--- src/rtl/l1_trig_wb_intercon.sv ---
// l1_trig_wb_intercon: Wishbone B4 classic single-master, four-slave interconnect for the
// L1 trigger register space (threshold, generator/control, AGC, biquad; 8 KiB each).
// Accesses made while the downstream interface clock is stopped are acked locally.
// Optional build macro L1_INTERCON_TIMEOUT_EN: when defined, an ACTIVE transaction
// that sees no slave response for 255 cycles is terminated with wb_err_o.
module l1_trig_wb_intercon (
    input  logic        wb_clk_i,
    input  logic        wb_rst_i,
    input  logic        clock_enabled_i,
    // upstream master port
    input  logic        wb_cyc_i,
    input  logic        wb_stb_i,
    input  logic        wb_we_i,
    input  logic [14:0] wb_adr_i,
    input  logic [31:0] wb_dat_i,
    input  logic [3:0]  wb_sel_i,
    output logic        wb_ack_o,
    output logic        wb_err_o,
    output logic        wb_rty_o,
    output logic [31:0] wb_dat_o,
    // threshold slave
    output logic        thresh_cyc_o,
    output logic        thresh_stb_o,
    output logic        thresh_we_o,
    output logic [12:0] thresh_adr_o,
    output logic [31:0] thresh_dat_o,
    output logic [3:0]  thresh_sel_o,
    input  logic        thresh_ack_i,
    input  logic        thresh_err_i,
    input  logic        thresh_rty_i,
    input  logic [31:0] thresh_dat_i,
    // generator/control slave
    output logic        control_cyc_o,
    output logic        control_stb_o,
    output logic        control_we_o,
    output logic [12:0] control_adr_o,
    output logic [31:0] control_dat_o,
    output logic [3:0]  control_sel_o,
    input  logic        control_ack_i,
    input  logic        control_err_i,
    input  logic        control_rty_i,
    input  logic [31:0] control_dat_i,
    // AGC slave
    output logic        agc_cyc_o,
    output logic        agc_stb_o,
    output logic        agc_we_o,
    output logic [12:0] agc_adr_o,
    output logic [31:0] agc_dat_o,
    output logic [3:0]  agc_sel_o,
    input  logic        agc_ack_i,
    input  logic        agc_err_i,
    input  logic        agc_rty_i,
    input  logic [31:0] agc_dat_i,
    // biquad slave
    output logic        bq_cyc_o,
    output logic        bq_stb_o,
    output logic        bq_we_o,
    output logic [12:0] bq_adr_o,
    output logic [31:0] bq_dat_o,
    output logic [3:0]  bq_sel_o,
    input  logic        bq_ack_i,
    input  logic        bq_err_i,
    input  logic        bq_rty_i,
    input  logic [31:0] bq_dat_i
);

    typedef enum logic [1:0] {StIdle, StActive, StGated, StResp} state_e;

    state_e      state_q;
    logic [1:0]  slv_q;     // latched slave index (wb_adr_i[14:13])
    logic [3:0]  ds_stb_q;  // one-hot downstream cyc/stb
    logic        ds_we_q;
    logic [12:0] ds_adr_q;
    logic [31:0] ds_dat_q;
    logic [3:0]  ds_sel_q;
    logic        ack_q;
    logic        err_q;
    logic        rty_q;
    logic [31:0] rdat_q;
`ifdef L1_INTERCON_TIMEOUT_EN
    logic [7:0]  tmo_q;
`endif

    logic        s_ack;
    logic        s_err;
    logic        s_rty;
    logic [31:0] s_dat;

    // Select the response lines of the slave owning the current transaction.
    always_comb begin
        s_ack = 1'b0;
        s_err = 1'b0;
        s_rty = 1'b0;
        s_dat = 32'h0;
        unique case (slv_q)
            2'd0: begin s_ack = thresh_ack_i;  s_err = thresh_err_i;  s_rty = thresh_rty_i;  s_dat = thresh_dat_i;  end
            2'd1: begin s_ack = control_ack_i; s_err = control_err_i; s_rty = control_rty_i; s_dat = control_dat_i; end
            2'd2: begin s_ack = agc_ack_i;     s_err = agc_err_i;     s_rty = agc_rty_i;     s_dat = agc_dat_i;     end
            2'd3: begin s_ack = bq_ack_i;      s_err = bq_err_i;      s_rty = bq_rty_i;      s_dat = bq_dat_i;      end
            default: ;
        endcase
    end

    // Transaction FSM with all bus outputs registered.
    always_ff @(posedge wb_clk_i) begin
        if (wb_rst_i) begin
            state_q  <= StIdle;
            slv_q    <= 2'd0;
            ds_stb_q <= 4'h0;
            ds_we_q  <= 1'b0;
            ds_adr_q <= 13'h0;
            ds_dat_q <= 32'h0;
            ds_sel_q <= 4'h0;
            ack_q    <= 1'b0;
            err_q    <= 1'b0;
            rty_q    <= 1'b0;
            rdat_q   <= 32'h0;
`ifdef L1_INTERCON_TIMEOUT_EN
            tmo_q    <= 8'h0;
`endif
        end else begin
            // Response strobes are single-cycle pulses by default.
            ack_q <= 1'b0;
            err_q <= 1'b0;
            rty_q <= 1'b0;
            unique case (state_q)
                StIdle: begin
                    if (wb_cyc_i && wb_stb_i) begin
                        slv_q    <= wb_adr_i[14:13];
                        ds_we_q  <= wb_we_i;
                        ds_adr_q <= wb_adr_i[12:0];
                        ds_dat_q <= wb_dat_i;
                        ds_sel_q <= wb_sel_i;
`ifdef L1_INTERCON_TIMEOUT_EN
                        tmo_q    <= 8'h0;
`endif
                        if (clock_enabled_i) begin
                            ds_stb_q <= 4'b0001 << wb_adr_i[14:13];
                            state_q  <= StActive;
                        end else begin
                            state_q  <= StGated;
                        end
                    end
                end
                StActive: begin
                    if (!wb_cyc_i) begin
                        // Master gave up: release the slave, no upstream response.
                        ds_stb_q <= 4'h0;
                        state_q  <= StIdle;
                    end else if (s_err || s_rty || s_ack) begin
                        ds_stb_q <= 4'h0;
                        err_q    <= s_err;
                        rty_q    <= !s_err && s_rty;
                        ack_q    <= !s_err && !s_rty;
                        rdat_q   <= (s_err || s_rty) ? 32'h0 : s_dat;
                        state_q  <= StResp;
`ifdef L1_INTERCON_TIMEOUT_EN
                    end else if (tmo_q == 8'hff) begin
                        ds_stb_q <= 4'h0;
                        err_q    <= 1'b1;
                        rdat_q   <= 32'h0;
                        state_q  <= StResp;
                    end else begin
                        tmo_q    <= tmo_q + 8'd1;
`endif
                    end
                end
                StGated: begin
                    // Interface clock stopped: drop writes, read back zero.
                    ack_q   <= 1'b1;
                    rdat_q  <= 32'h0;
                    state_q <= StResp;
                end
                StResp: begin
                    state_q <= StIdle;
                end
                default: state_q <= StIdle;
            endcase
        end
    end

    assign wb_ack_o = ack_q;
    assign wb_err_o = err_q;
    assign wb_rty_o = rty_q;
    assign wb_dat_o = rdat_q;

    assign thresh_cyc_o  = ds_stb_q[0];
    assign thresh_stb_o  = ds_stb_q[0];
    assign control_cyc_o = ds_stb_q[1];
    assign control_stb_o = ds_stb_q[1];
    assign agc_cyc_o     = ds_stb_q[2];
    assign agc_stb_o     = ds_stb_q[2];
    assign bq_cyc_o      = ds_stb_q[3];
    assign bq_stb_o      = ds_stb_q[3];

    assign thresh_we_o   = ds_we_q;
    assign control_we_o  = ds_we_q;
    assign agc_we_o      = ds_we_q;
    assign bq_we_o       = ds_we_q;
    assign thresh_adr_o  = ds_adr_q;
    assign control_adr_o = ds_adr_q;
    assign agc_adr_o     = ds_adr_q;
    assign bq_adr_o      = ds_adr_q;
    assign thresh_dat_o  = ds_dat_q;
    assign control_dat_o = ds_dat_q;
    assign agc_dat_o     = ds_dat_q;
    assign bq_dat_o      = ds_dat_q;
    assign thresh_sel_o  = ds_sel_q;
    assign control_sel_o = ds_sel_q;
    assign agc_sel_o     = ds_sel_q;
    assign bq_sel_o      = ds_sel_q;

endmodule

--- config.mk ---
export PLATFORM = asap7
export DESIGN_NAME = l1_trig_wb_intercon
export DESIGN_NICKNAME = d
export VERILOG_FILES = /design/src/rtl/l1_trig_wb_intercon.sv
export SDC_FILE = /design/constraint.sdc
export NUM_CORES = 1
export LEC_CHECK = 0
export BUFFER_PORTS_ARGS = -buffer_cell BUFx2_ASAP7_75t_R
export CORE_MARGIN = 1
export CORE_UTILIZATION = 43
export CORNER = TC
export CTS_BUF_LIST = BUFx8_ASAP7_75t_R
export DETAILED_ROUTE_END_ITERATION = 7
export PLACE_DENSITY = 0.89
export SYNTH_ARGS = -nofsm -noshare
export SYNTH_HDL_FRONTEND = slang
export SYNTH_SLANG_ARGS = --single-unit
--- constraint.sdc ---
# times in ps, capacitances in fF
create_clock -name wb_clk_i -period 330 [get_ports wb_clk_i]
set_input_delay 99 -clock wb_clk_i [delete_from_list [all_inputs] [get_ports wb_clk_i]]
set_output_delay 99 -clock wb_clk_i [all_outputs]
set_load 10 [all_outputs]
==> results of run 1 <==
==> stage by stage <==
stage | instances | power, W | hold slack (ps) | instance area (sq um)
CTS | 1232 | 0.00114 | 66.9 | 116
global route | 1232 | 0.00117 | 66.8 | 116
floorplan | 854 | 0.000832 | 65.7 | 91.2
detailed placement | 1216 | 0.000916 | 66.8 | 113
global placement | 1216 | 0.000912 | 66.6 | 113
finish | 1232 | 0.00114 | 66.7 | 116
==> worst min-delay path by stage <==
| stage | startpoint | end | slack, ps | depth (start not counted) |
|---|---|---|---|---|
| floorplan | wb_dat_o[10] | wb_dat_o[10] | 66 | 2 |
| global placement | wb_dat_o[13] | wb_dat_o[13] | 67 | 2 |
| detailed placement | wb_dat_o[29] | wb_dat_o[29] | 67 | 2 |
| CTS | wb_dat_o[29] | wb_dat_o[29] | 67 | 2 |
| global route | wb_sel_i[2] | agc_sel_o[2] | 67 | 2 |
| finish | wb_dat_o[29] | wb_dat_o[29] | 67 | 2 |
==> flip-flops by register name, indices dropped and copies added, names as in the netlist <==
name       cells
wb_err_o       1
agc_sel_o      4
state_q        2
slv_q          2
agc_adr_o     13
wb_ack_o       1
agc_dat_o     32
agc_we_o       1
wb_dat_o      32
ds_stb_q       4
wb_rty_o       1
==> synth_stat cells <==
library cell	number	area (sq um)
AO221x1	1	0.146
OR4x1	32	3.27
NAND2x1	123	10.8
NOR2x1	7	0.612
OR3x1	2	0.175
BUFx2	197	14.4
INVx1	163	7.13
OAI22x1	32	4.67
AND3x1	3	0.262
BUFx12f	3	0.787
INVx3	1	0.0729
AO22x2	1	0.146
AOI21x1	1	0.117
AND4x1	3	0.306
OAI21x1	3	0.350
AND2x2	5	0.437
AO211x2	4	0.933
OR2x2	34	2.97
BUFx6f	3	0.437
OA211x2	124	14.5
DFFHQNx1	93	27.1
AO21x1	7	0.612
OA21x2	2	0.204
BUFx3	10	0.875
==> logic make-up (layout without fill, tap and decap cells) <==
logic type,after synthesis,in the layout,share of synthesized area [%]
buf+inv,377,649,25.9
simple gates,209,209,20.6
compound gates,175,175,23.7
flops,93,93,29.7
==> critical path: cells and delay by family, from the launching register on <==
| family | cells | cell delay [ps] |
|---|---|---|
| compound gates | 2 | 73 |
| buf+inv | 1 | 47 |
| flops | 1 | 92 |
| simple gates | 1 | 41 |
==> final cells by class <==
cell class | count | area [sq um] | area share [%]
Clock inverter | 7 | 0.831 | 0.717
Sequential cell | 93 | 27.1 | 23.4
Clock buffer | 9 | 1.57 | 1.36
Timing Repair Buffer | 469 | 35.6 | 30.7
Multi-Input combinational cell | 384 | 40.4 | 34.9
Inverter | 164 | 7.20 | 6.22
Tap cell | 106 | 3.09 | 2.67
==> layer usage <==
layer  wire, microns  vias up  GRT usage [%]
M7                 0        -              0
M3              1160      698           21.0
M6                 0        0              0
M4               441      178           7.88
M5               169        0           4.79
M1                 -     3135              -
M2               809     3970           20.3
==> power groups by stage <==
stage	registers, W	logic (W)	clock network, W
after floorplan	0.000382	0.000450	0
after global placement	0.000386	0.000526	0
after detailed placement	0.000386	0.000530	0
after CTS	0.000373	0.000531	0.000237
after global routing	0.000374	0.000544	0.000248
final	0.000373	0.000530	0.000234
==> summary.md, run 1 <==
| Metric | Value |
|---|---|
| Status | `complete, no violations` |
| Cell Int Power | `0.000629 W` |
| H-tree depth | `3` |
| Synthesis Warnings | `1` |
| Clk pwr share | `20.6%` |
| Element type at the critical path end | `register` |
| Vias in the first global route | `7,760` |
| Wire length per cell | `2.09 microns` |
| Worst min-delay path category | `register to register` |
| Depth of the worst register-to-register path | `4` |
| CP endpoint | `wb_dat_o[27]` |
| Pre-CTS WS | `23.7 ps` |
| Final setup fails | `0` |
| Switching Share | `44.7%` |
| Psw | `0.000508 W` |
| CTS clk-pin slew, worst paths | `20 ps` |
| Synth Cell Area | `91.2 sq um` |
| Most common cell after layout, fill and taps aside | `BUFx2` |
| Fillcell total | `1,007` |
| Total Routing Usage GR | `10.9%` |
| Post-route ant nets | `0` |
| Final WS setup | `15.4 ps` |
| Fmax | `3.18 GHz` |
| Gate power share | `46.6%` |
| Setup crit start kind | `register` |
| Max Root-Sink Buffers | `2` |
| Syn nets | `1,051` |
| Unrepaired setup endpoints after global routing | `no` |
| Largest net degree at the start of global routing | `93` |
| CP arrival | `354 ps` |
| # clock sinks | `93` |
| Commonest cells after routing, fill and taps aside | `439 x BUFx2, 164 x INVx1, 124 x OA211x2` |
| Number of port buffers | `439` |
| Post-CTS resize count | `0` |
| Die H | `16.6 microns` |
| Reg power frac | `32.8%` |
| Post-DP HPWL | `2170 microns` |
| CTS tree | `done` |
| Root Driver | `BUFx8` |
| DRC | `0` |
| Crit-path cells | `BUFx10 -> OA211x2 -> OR4x1 -> OAI22x1` |
| Final Hold Fails | `0` |
| Core footprint | `208 sq um` |
| Worst slew pin tran | `156 ps` |
| First-pass GRT wire length | `3940 microns` |
| Die X | `16.6 microns` |
| Hold_buf cts | `0` |
| WL final | `2580 microns` |
| Drt pass-1 iters | `4` |
| Max-Cap Viols | `0` |
| Die Footprint | `274 sq um` |
| Crit path from | `slv_q[0]` |
| Final worst path period need | `315 ps` |
| ANT cells | `0` |
| Cell variety after synth | `24` |
| Via density | `6.48` |
| Placer Congestion | `0.585` |
| Final core occ | `55.7%` |
| CP Data Required Time | `369 ps` |
| Clock latency on the worst-skew pair | `55 ps` |
| Reg2reg end | `wb_dat_o[27]` |
| Lkg Pwr | `111 nW` |
| #FFs+latches synth | `93` |
| TritonCTS buffer count | `9` |
| Setup_tns | `0 ps` |
| Crit-path max cell delay | `92 ps` |
| # IOs | `440` |
| Sequential element share of the synthesized area | `29.7%` |
| Mapped Cells | `854` |
| Mean Syn Cell Area | `0.107 sq um` |
| Iteration-0 DRC Markers | `129` |
| CP Class | `register to register` |
| NumNets Final | `1,318` |
| Initial Utilization | `43.9%` |
| Pwr Density | `9810 nW/um^2` |
| Rows | `53` |
| Vias | `7,981` |
| Fin Clk Skew | `3.40 ps` |
| Rel. slew slack | `51.4%` |
| Max Fanout on Critical Path | `92` |
| Number of setup buffers added after CTS | `0` |
| Share of cells above drive strength 1 | `58.3%` |
| Gr ovfl total | `0` |
| Crit share post-route | `95.3%` |
| VDD IR-drop max | `3.34 mV` |
| Reg2reg start | `slv_q[0]` |
| Area grow syn2layout | `27.0%` |
| Slowest CP cell | `DFFHQNx3` |
| Max-slew violations | `0` |
| Flop2flop setup slack | `15 ps` |
Note: power is estimated with default switching activity, not from simulation.
==> run 2, diff against run 1 <==
--- a/config.mk
+++ b/config.mk
@@ -5,13 +5,15 @@
 export SDC_FILE = /design/constraint.sdc
 export NUM_CORES = 1
 export LEC_CHECK = 0
+export ABC_AREA = 1
 export BUFFER_PORTS_ARGS = -buffer_cell BUFx2_ASAP7_75t_R
 export CORE_MARGIN = 1
 export CORE_UTILIZATION = 43
 export CORNER = TC
 export CTS_BUF_LIST = BUFx8_ASAP7_75t_R
 export DETAILED_ROUTE_END_ITERATION = 7
-export PLACE_DENSITY = 0.89
+export PLACE_DENSITY = 0.88
+export SLEW_MARGIN = 0
 export SYNTH_ARGS = -nofsm -noshare
 export SYNTH_HDL_FRONTEND = slang
 export SYNTH_SLANG_ARGS = --single-unit
==> summary.md, run 2 <==
| Metric | Value |
|---|---|
| Final Hold Fails | `0 (unchanged)` |
| Final worst path period need | `323 ps (was 315 ps)` |
| Setup_tns | `0 ps (unchanged)` |
| DRC | `0 (unchanged)` |
| Vias in the first global route | `7,828 (was 7,760)` |
| Final core occ | `55.1% (was 55.7%)` |
| Sequential element share of the synthesized area | `28.1% (was 29.7%)` |
| Hold_ws | `67.1 ps (was 66.7 ps)` |
| Top_reg_cell synth | `DFFHQNx1 (unchanged)` |
| Element type at the critical path end | `register (unchanged)` |
| VDD IR-drop max | `4.82 mV (was 3.34 mV)` |
| Iteration-0 DRC Markers | `169 (was 129)` |
| Synth Cell Area | `96.5 sq um (was 91.2 sq um)` |
| Mapped Cells | `846 (was 854)` |
| Fillcell total | `1,055 (was 1,007)` |
| Worst slew pin tran | `187 ps (was 156 ps)` |
| Gr ovfl total | `0 (unchanged)` |
| # IOs | `440 (unchanged)` |
| CP arrival | `363 ps (was 354 ps)` |
| Rel. slew slack | `41.7% (was 51.4%)` |
| Pwr Density | `10,600 nW/um^2 (was 9810 nW/um^2)` |
| Crit share post-route | `98.0% (was 95.3%)` |
| Share of cells above drive strength 1 | `51.9% (was 58.3%)` |
| Fin Clk Skew | `3.05 ps (was 3.40 ps)` |
| Cell variety after synth | `24 (unchanged)` |
| Die H | `17.0 microns (was 16.6 microns)` |
| Worst min-delay path category | `register to register (unchanged)` |
| Post-route ant nets | `0 (unchanged)` |
| #FFs+latches synth | `93 (unchanged)` |
| Final setup fails | `0 (unchanged)` |
| CP Class | `register to register (unchanged)` |
| Die Footprint | `288 sq um (was 274 sq um)` |
| Clock latency on the worst-skew pair | `56 ps (was 55 ps)` |
| ANT cells | `0 (unchanged)` |
| Synthesis Warnings | `1 (unchanged)` |
| Unrepaired setup endpoints after global routing | `no (unchanged)` |
| Wl on M2 | `815 microns (was 809 microns)` |
| M4 WL | `448 microns (was 441 microns)` |
| Worst Path Buf+Inv | `2 (was 1)` |
| Crit-path cells | `BUFx6f -> NOR2x2 -> BUFx3 -> AOI22x1 -> AND3x1 -> NOR3x1 -> OAI21x1 -> AOI21x1 (was BUFx10 -> OA211x2 -> OR4x1 -> OAI22x1)` |
| Syn nets | `1,043 (was 1,051)` |
| Core footprint | `222 sq um (was 208 sq um)` |
| Largest net degree at the start of global routing | `47 (was 93)` |
| Max-slew violations | `0 (unchanged)` |
| Top-count cell post-synth | `BUFx2 (unchanged)` |
| Cell taking the most area after synthesis | `DFFHQNx1 (unchanged)` |
| Total power draw | `0.00130 W (was 0.00114 W)` |
| Area grow syn2layout | `26.8% (was 27.0%)` |
| Slowest CP cell | `DFFHQNx1 (was DFFHQNx3)` |
| # clock sinks | `93 (unchanged)` |
| Die X | `17.0 microns (was 16.6 microns)` |
| Most common cell after layout, fill and taps aside | `BUFx2 (unchanged)` |
| Max-Cap Viols | `0 (unchanged)` |
| CP top delay family | `buffers and inverters (was flip-flops)` |
| CTS clk-pin slew, worst paths | `20 ps (about the same)` |
| Vias | `8,177 (was 7,981)` |
| Multi-input gate area | `49.0 sq um (was 40.4 sq um)` |
| NumNets Final | `1,318 (unchanged)` |
| Routed wl M3 | `1190 microns (was 1160 microns)` |
| Async SR Flop Fraction | `0% (unchanged)` |
| Lkg Pwr | `118 nW (was 111 nW)` |
| Setup crit start kind | `register (unchanged)` |
| Crit-path max cell delay | `67 ps (was 92 ps)` |
| Post-synth top cells | `203 x BUFx2, 116 x NAND2x1, 100 x INVx1 (was 197 x BUFx2, 163 x INVx1, 124 x OA211x2)` |
| Wire length per cell | `2.17 microns (was 2.09 microns)` |
| Max Root-Sink Buffers | `2 (unchanged)` |
| Commonest cells after routing, fill and taps aside | `439 x BUFx2, 116 x NAND2x1, 99 x INVx1 (was 439 x BUFx2, 164 x INVx1, 124 x OA211x2)` |
| Post-DP HPWL | `2230 microns (was 2170 microns)` |
| CTS tree | `done (unchanged)` |
| Root Driver | `BUFx8 (unchanged)` |
| Fmax | `3.09 GHz (was 3.18 GHz)` |
| WL final | `2680 microns (was 2580 microns)` |
| Total Routing Usage GR | `10.7% (was 10.9%)` |
| Drt pass-1 iters | `4 (unchanged)` |
| Number of port buffers | `439 (unchanged)` |
| Initial Utilization | `43.5% (was 43.9%)` |
| H-tree depth | `3 (unchanged)` |
| TritonCTS buffer count | `9 (unchanged)` |
| Mean Syn Cell Area | `0.114 sq um (was 0.107 sq um)` |
| Status | `complete, no violations (unchanged)` |
| Rows | `55 (was 53)` |
| Synth top area cells | `DFFHQNx1 28%, BUFx2 15%, NAND2x1 11%, OA211x2 6.3%, NAND2x2 4.8% (was DFFHQNx1 30%, OA211x2 16%, BUFx2 16%, NAND2x1 12%, INVx1 7.8%)` |
| CP Data Required Time | `369 ps (about the same)` |
| Max Fanout on Critical Path | `32 (was 92)` |
| Share of the synthesized area in the top cell type | `28.1% (was 29.7%)` |
| Placer Congestion | `0.593 (was 0.585)` |
| Via density | `6.62 (was 6.48)` |
| Seq. cell area | `27.1 sq um (about the same)` |
| First-pass GRT wire length | `3930 microns (was 3940 microns)` |
run 2: cell types whose count changed after synthesis, sizes merged, moves of 18 or more:
cell	before	now
OA211	124	52
INV	164	102
OR3	2	51
AND3	3	40
AOI21	1	37
OAI21	3	37
OR2	34	0
OAI22	32	0
OR4	32	0
NAND2	123	148
AOI211	0	18
run 2: repair_timing:
item	in CTS	in global routing
setup endpoints to repair	0	31
setup buffers	0	1
hold endpoints to repair	0	0
gates resized for setup	0	8
hold buffers	0	0
run 2: kinds of logic after synthesis:
family                 count (synthesis)  synth area share [%]
buffers and inverters                310                  21.1
AND/OR/NAND/NOR                      281                  29.7
AO/OA/AOI/OAI                        162                  21.1
flip-flops                            93                  28.1
run 2: final timing paths:
kind | slack [ps] | to | startpoint | depth (start not counted)
hold reg to reg | 67 | ds_stb_q[3] | ds_stb_q[3] | 3
setup / recovery | 7 | wb_dat_o[25] | slv_q[0] | 8
setup reg to reg | 7 | wb_dat_o[25] | slv_q[0] | 8
hold / removal | 67 | ds_stb_q[3] | ds_stb_q[3] | 3
run 2: area by class of cell:
type | instances | share of cell area, %
clock buffers | 9 | 1.29
clock inverters | 7 | 0.917
inverters | 102 | 3.70
multi-input cells | 443 | 40.0
flip-flops and latches | 93 | 22.1
well taps | 110 | 2.62
repair buffers | 472 | 29.3
run 2: per-layer routing:
| layer | track usage [%] | vias up | share of wire [%] |
|---|---|---|---|
| M5 | 5.03 | 0 | 8.3 |
| M6 | 0 | 0 | 0 |
| M2 | 20.5 | 4145 | 30 |
| M3 | 20.5 | 680 | 45 |
| M1 | - | 3147 | - |
| M7 | 0 | - | 0 |
| M4 | 6.94 | 205 | 17 |
run 2: power by group:
part / switching [W] / total [W] / internal, W
registers: 0.00000789 / 0.000379 / 0.000371
clock network: 0.000134 / 0.000240 / 0.000106
logic: 0.000497 / 0.000685 / 0.000187
total: 0.000639 / 0.00130 / 0.000665
run 2: stage by stage:
stage,worst slack [ps],instance area [sq um],std cells
3_5_place_dp,2.54,119,1219
6_report,6.74,122,1236
4_1_cts,4.78,122,1235
3_3_place_gp,5.43,119,1219
2_1_floorplan,9.06,96.5,846
5_1_grt,0.0906,122,1236
run 2: worst reg2reg max path, delay by kind of cell, from the launching register on:
kind,cells,stage delay [ps]
flops,1,67
simple gates,3,61
compound gates,3,90
buf+inv,2,89
==> run 3, diff against run 2 <==
==> constraint.sdc (replaced) <==
# times in ps, capacitances in fF
create_clock -name wb_clk_i -period 410 [get_ports wb_clk_i]
set_input_delay 123 -clock wb_clk_i [delete_from_list [all_inputs] [get_ports wb_clk_i]]
set_output_delay 123 -clock wb_clk_i [all_outputs]
set_load 10 [all_outputs]
==> summary.md, run 3 (synthesis results as in run 2) <==
| Metric | Value |
|---|---|
| Status | `complete, no violations (unchanged)` |
| H-tree depth | `3 (unchanged)` |
| Share of cells above drive strength 1 | `51.2% (was 51.9%)` |
| Worst Path Buf+Inv | `2 (unchanged)` |
| Max Root-Sink Buffers | `2 (unchanged)` |
| # clock sinks | `93 (unchanged)` |
| Wire length per cell | `2.20 microns (was 2.17 microns)` |
| Die Footprint | `288 sq um (unchanged)` |
| WP depth | `10 (was 8)` |
| First-pass GRT wire length | `3970 microns (was 3930 microns)` |
| Crit-path cells | `BUFx3 -> NAND3x1 -> NAND2x1 -> NOR2x1 -> NAND2x2 -> NOR2x2 -> NOR2x2 -> BUFx3 -> OAI21x1 -> AOI21x1 (was BUFx6f -> NOR2x2 -> BUFx3 -> AOI22x1 -> AND3x1 -> NOR3x1 -> OAI21x1 -> AOI21x1)` |
| CP Data Required Time | `450 ps (was 369 ps)` |
| Switching Share | `49.4% (was 49.0%)` |
| Vias | `8,201 (was 8,177)` |
| Reg power frac | `29.5% (was 29.1%)` |
| Iteration-0 DRC Markers | `149 (was 169)` |
| Placer Congestion | `0.605 (was 0.593)` |
| Depth of the worst register-to-register path | `10 (was 8)` |
| Crit-path max cell delay | `90 ps (was 67 ps)` |
| Number of port buffers | `439 (unchanged)` |
| Core footprint | `222 sq um (unchanged)` |
| Flop2flop setup slack | `39 ps (was 7 ps)` |
| Setup crit start kind | `register (unchanged)` |
| TritonCTS buffer count | `9 (unchanged)` |
| Final worst path period need | `371 ps (was 323 ps)` |
| Psw | `0.000512 W (was 0.000639 W)` |
| Rows | `55 (unchanged)` |
| Fmax | `2.70 GHz (was 3.09 GHz)` |
| WL final | `2690 microns (was 2680 microns)` |
| Element type at the critical path end | `register (unchanged)` |
| Worst min-delay path category | `register to register (unchanged)` |
| # IOs | `440 (unchanged)` |
| Max-Cap Viols | `0 (unchanged)` |
| ANT cells | `0 (unchanged)` |
| Final cell count without fillers | `1,223 (was 1,236)` |
| Via density | `6.71 (was 6.62)` |
| Die X | `17.0 microns (unchanged)` |
| Placed insts | `1,207 (was 1,219)` |
| Pwr Density | `8620 nW/um^2 (was 10,600 nW/um^2)` |
| Final Hold Fails | `0 (unchanged)` |
| Gr ovfl total | `0 (unchanged)` |
| Fillcell total | `1,119 (was 1,055)` |
| Most common cell after layout, fill and taps aside | `BUFx2 (unchanged)` |
| Largest net degree at the start of global routing | `51 (was 47)` |
| Slowest CP cell | `DFFHQNx1 (unchanged)` |
| Hold_buf cts | `0 (unchanged)` |
| Area grow syn2layout | `24.7% (was 26.8%)` |
| Max Fanout on Critical Path | `32 (unchanged)` |
| CP top delay family | `simple AND/OR/NAND/NOR gates (was buffers and inverters)` |
| Fin Clk Skew | `3.36 ps (was 3.05 ps)` |
| Worst Hold Path Cells | `3 (unchanged)` |
| Commonest cells after routing, fill and taps aside | `439 x BUFx2, 116 x NAND2x1, 100 x INVx1 (was 439 x BUFx2, 116 x NAND2x1, 99 x INVx1)` |
| NumNets Final | `1,305 (was 1,318)` |
| Post-route ant nets | `0 (unchanged)` |
| Cell Int Power | `0.000526 W (was 0.000665 W)` |
| VDD IR-drop max | `3.93 mV (was 4.82 mV)` |
| CTS tree | `done (unchanged)` |
| Rel. slew slack | `43.2% (was 41.7%)` |
| Clock latency on the worst-skew pair | `56 ps (about the same)` |
| Final setup fails | `0 (unchanged)` |
| Die H | `17.0 microns (unchanged)` |
| CP Class | `register to register (unchanged)` |
| Drt pass-1 iters | `4 (unchanged)` |
| Post-DP HPWL | `2240 microns (was 2230 microns)` |
| Total Routing Usage GR | `10.8% (was 10.7%)` |
| DRC | `0 (unchanged)` |
| Max-slew violations | `0 (unchanged)` |
| Gate power share | `51.8% (was 52.5%)` |
| Number of setup buffers added after CTS | `0 (unchanged)` |
| Unrepaired setup endpoints after global routing | `no (unchanged)` |
| Clk pwr share | `18.7% (was 18.4%)` |
| Lkg Pwr | `114 nW (was 118 nW)` |
| Post-CTS resize count | `0 (unchanged)` |
| CP arrival | `411 ps (was 363 ps)` |
| Crit share post-route | `90.4% (was 98.0%)` |
| Vias in the first global route | `7,834 (was 7,828)` |
| Initial Utilization | `43.5% (unchanged)` |
| Setup_tns | `0 ps (unchanged)` |
| Root Driver | `BUFx8 (unchanged)` |
| CTS clk-pin slew, worst paths | `20 ps (about the same)` |
| Worst slew pin tran | `182 ps (was 187 ps)` |
[run 3: cell count changes in the layout (fill, tap and decap cells not counted), sizes merged]
cell,before,now
BUF,481,468
CKINVDC,2,1
INV,107,108
[run 3: routing by layer]
layer  global-route usage (%)  wire (microns)  share of wire [%]  vias up
M7                          0               0                  0        -
M6                          0               2              0.074        0
M5                       5.61             231                8.6        6
M4                       7.07             466                 17      229
M3                       20.8            1200                 44      750
M2                       20.0             796                 30     4095
M1                          -               -                  -     3121
[run 3: power by group through the flow]
| stage | clock [W] | combinational (W) | sequential (W) |
|---|---|---|---|
| CTS | 0.000196 | 0.000540 | 0.000306 |
| floorplan | 0 | 0.000464 | 0.000315 |
| global route | 0.000204 | 0.000554 | 0.000307 |
| global placement | 0 | 0.000536 | 0.000317 |
| detailed placement | 0 | 0.000539 | 0.000317 |
| finish | 0.000194 | 0.000538 | 0.000306 |
[run 3: final timing paths]
check | from | end
worst max-delay path | slv_q[1] | wb_dat_o[30]
worst min-delay path | ds_stb_q[3] | ds_stb_q[3]
worst max register to register | slv_q[1] | wb_dat_o[30]
worst min register to register | ds_stb_q[3] | ds_stb_q[3]
[run 3: through the flow]
step	area (sq um)	utilization (%)	power, W	hold WS [ps]	setup WS [ps]
2_1_floorplan	96.5	-	0.000779	84.3	66.1
3_3_place_gp	118	53.1	0.000853	67.8	26.3
3_5_place_dp	118	53.1	0.000856	68.4	24.3
4_1_cts	120	54.2	0.00104	68.4	41.6
5_1_grt	120	54.2	0.00106	72.3	26.4
6_report	120	54.2	0.00104	68.1	39.5
[run 3: cell type report]
cell class | count | area (sq um) | area share [%]
Inverter | 102 | 4.52 | 3.75
Multi-Input combinational cell | 443 | 49.0 | 40.7
Tap cell | 110 | 3.21 | 2.66
Clock inverter | 7 | 0.933 | 0.775
Sequential cell | 93 | 27.1 | 22.5
Timing Repair Buffer | 459 | 34.0 | 28.3
Clock buffer | 9 | 1.57 | 1.31
[run 3: tightest hold or removal path: cells and delay by family (launching register included)]
| family | cells | cell delay (ps) |
|---|---|---|
| AOI/OAI and AO/OA | 2 | 19 |
| DFF | 1 | 49 |
| buffers and inverters | 1 | 14 |
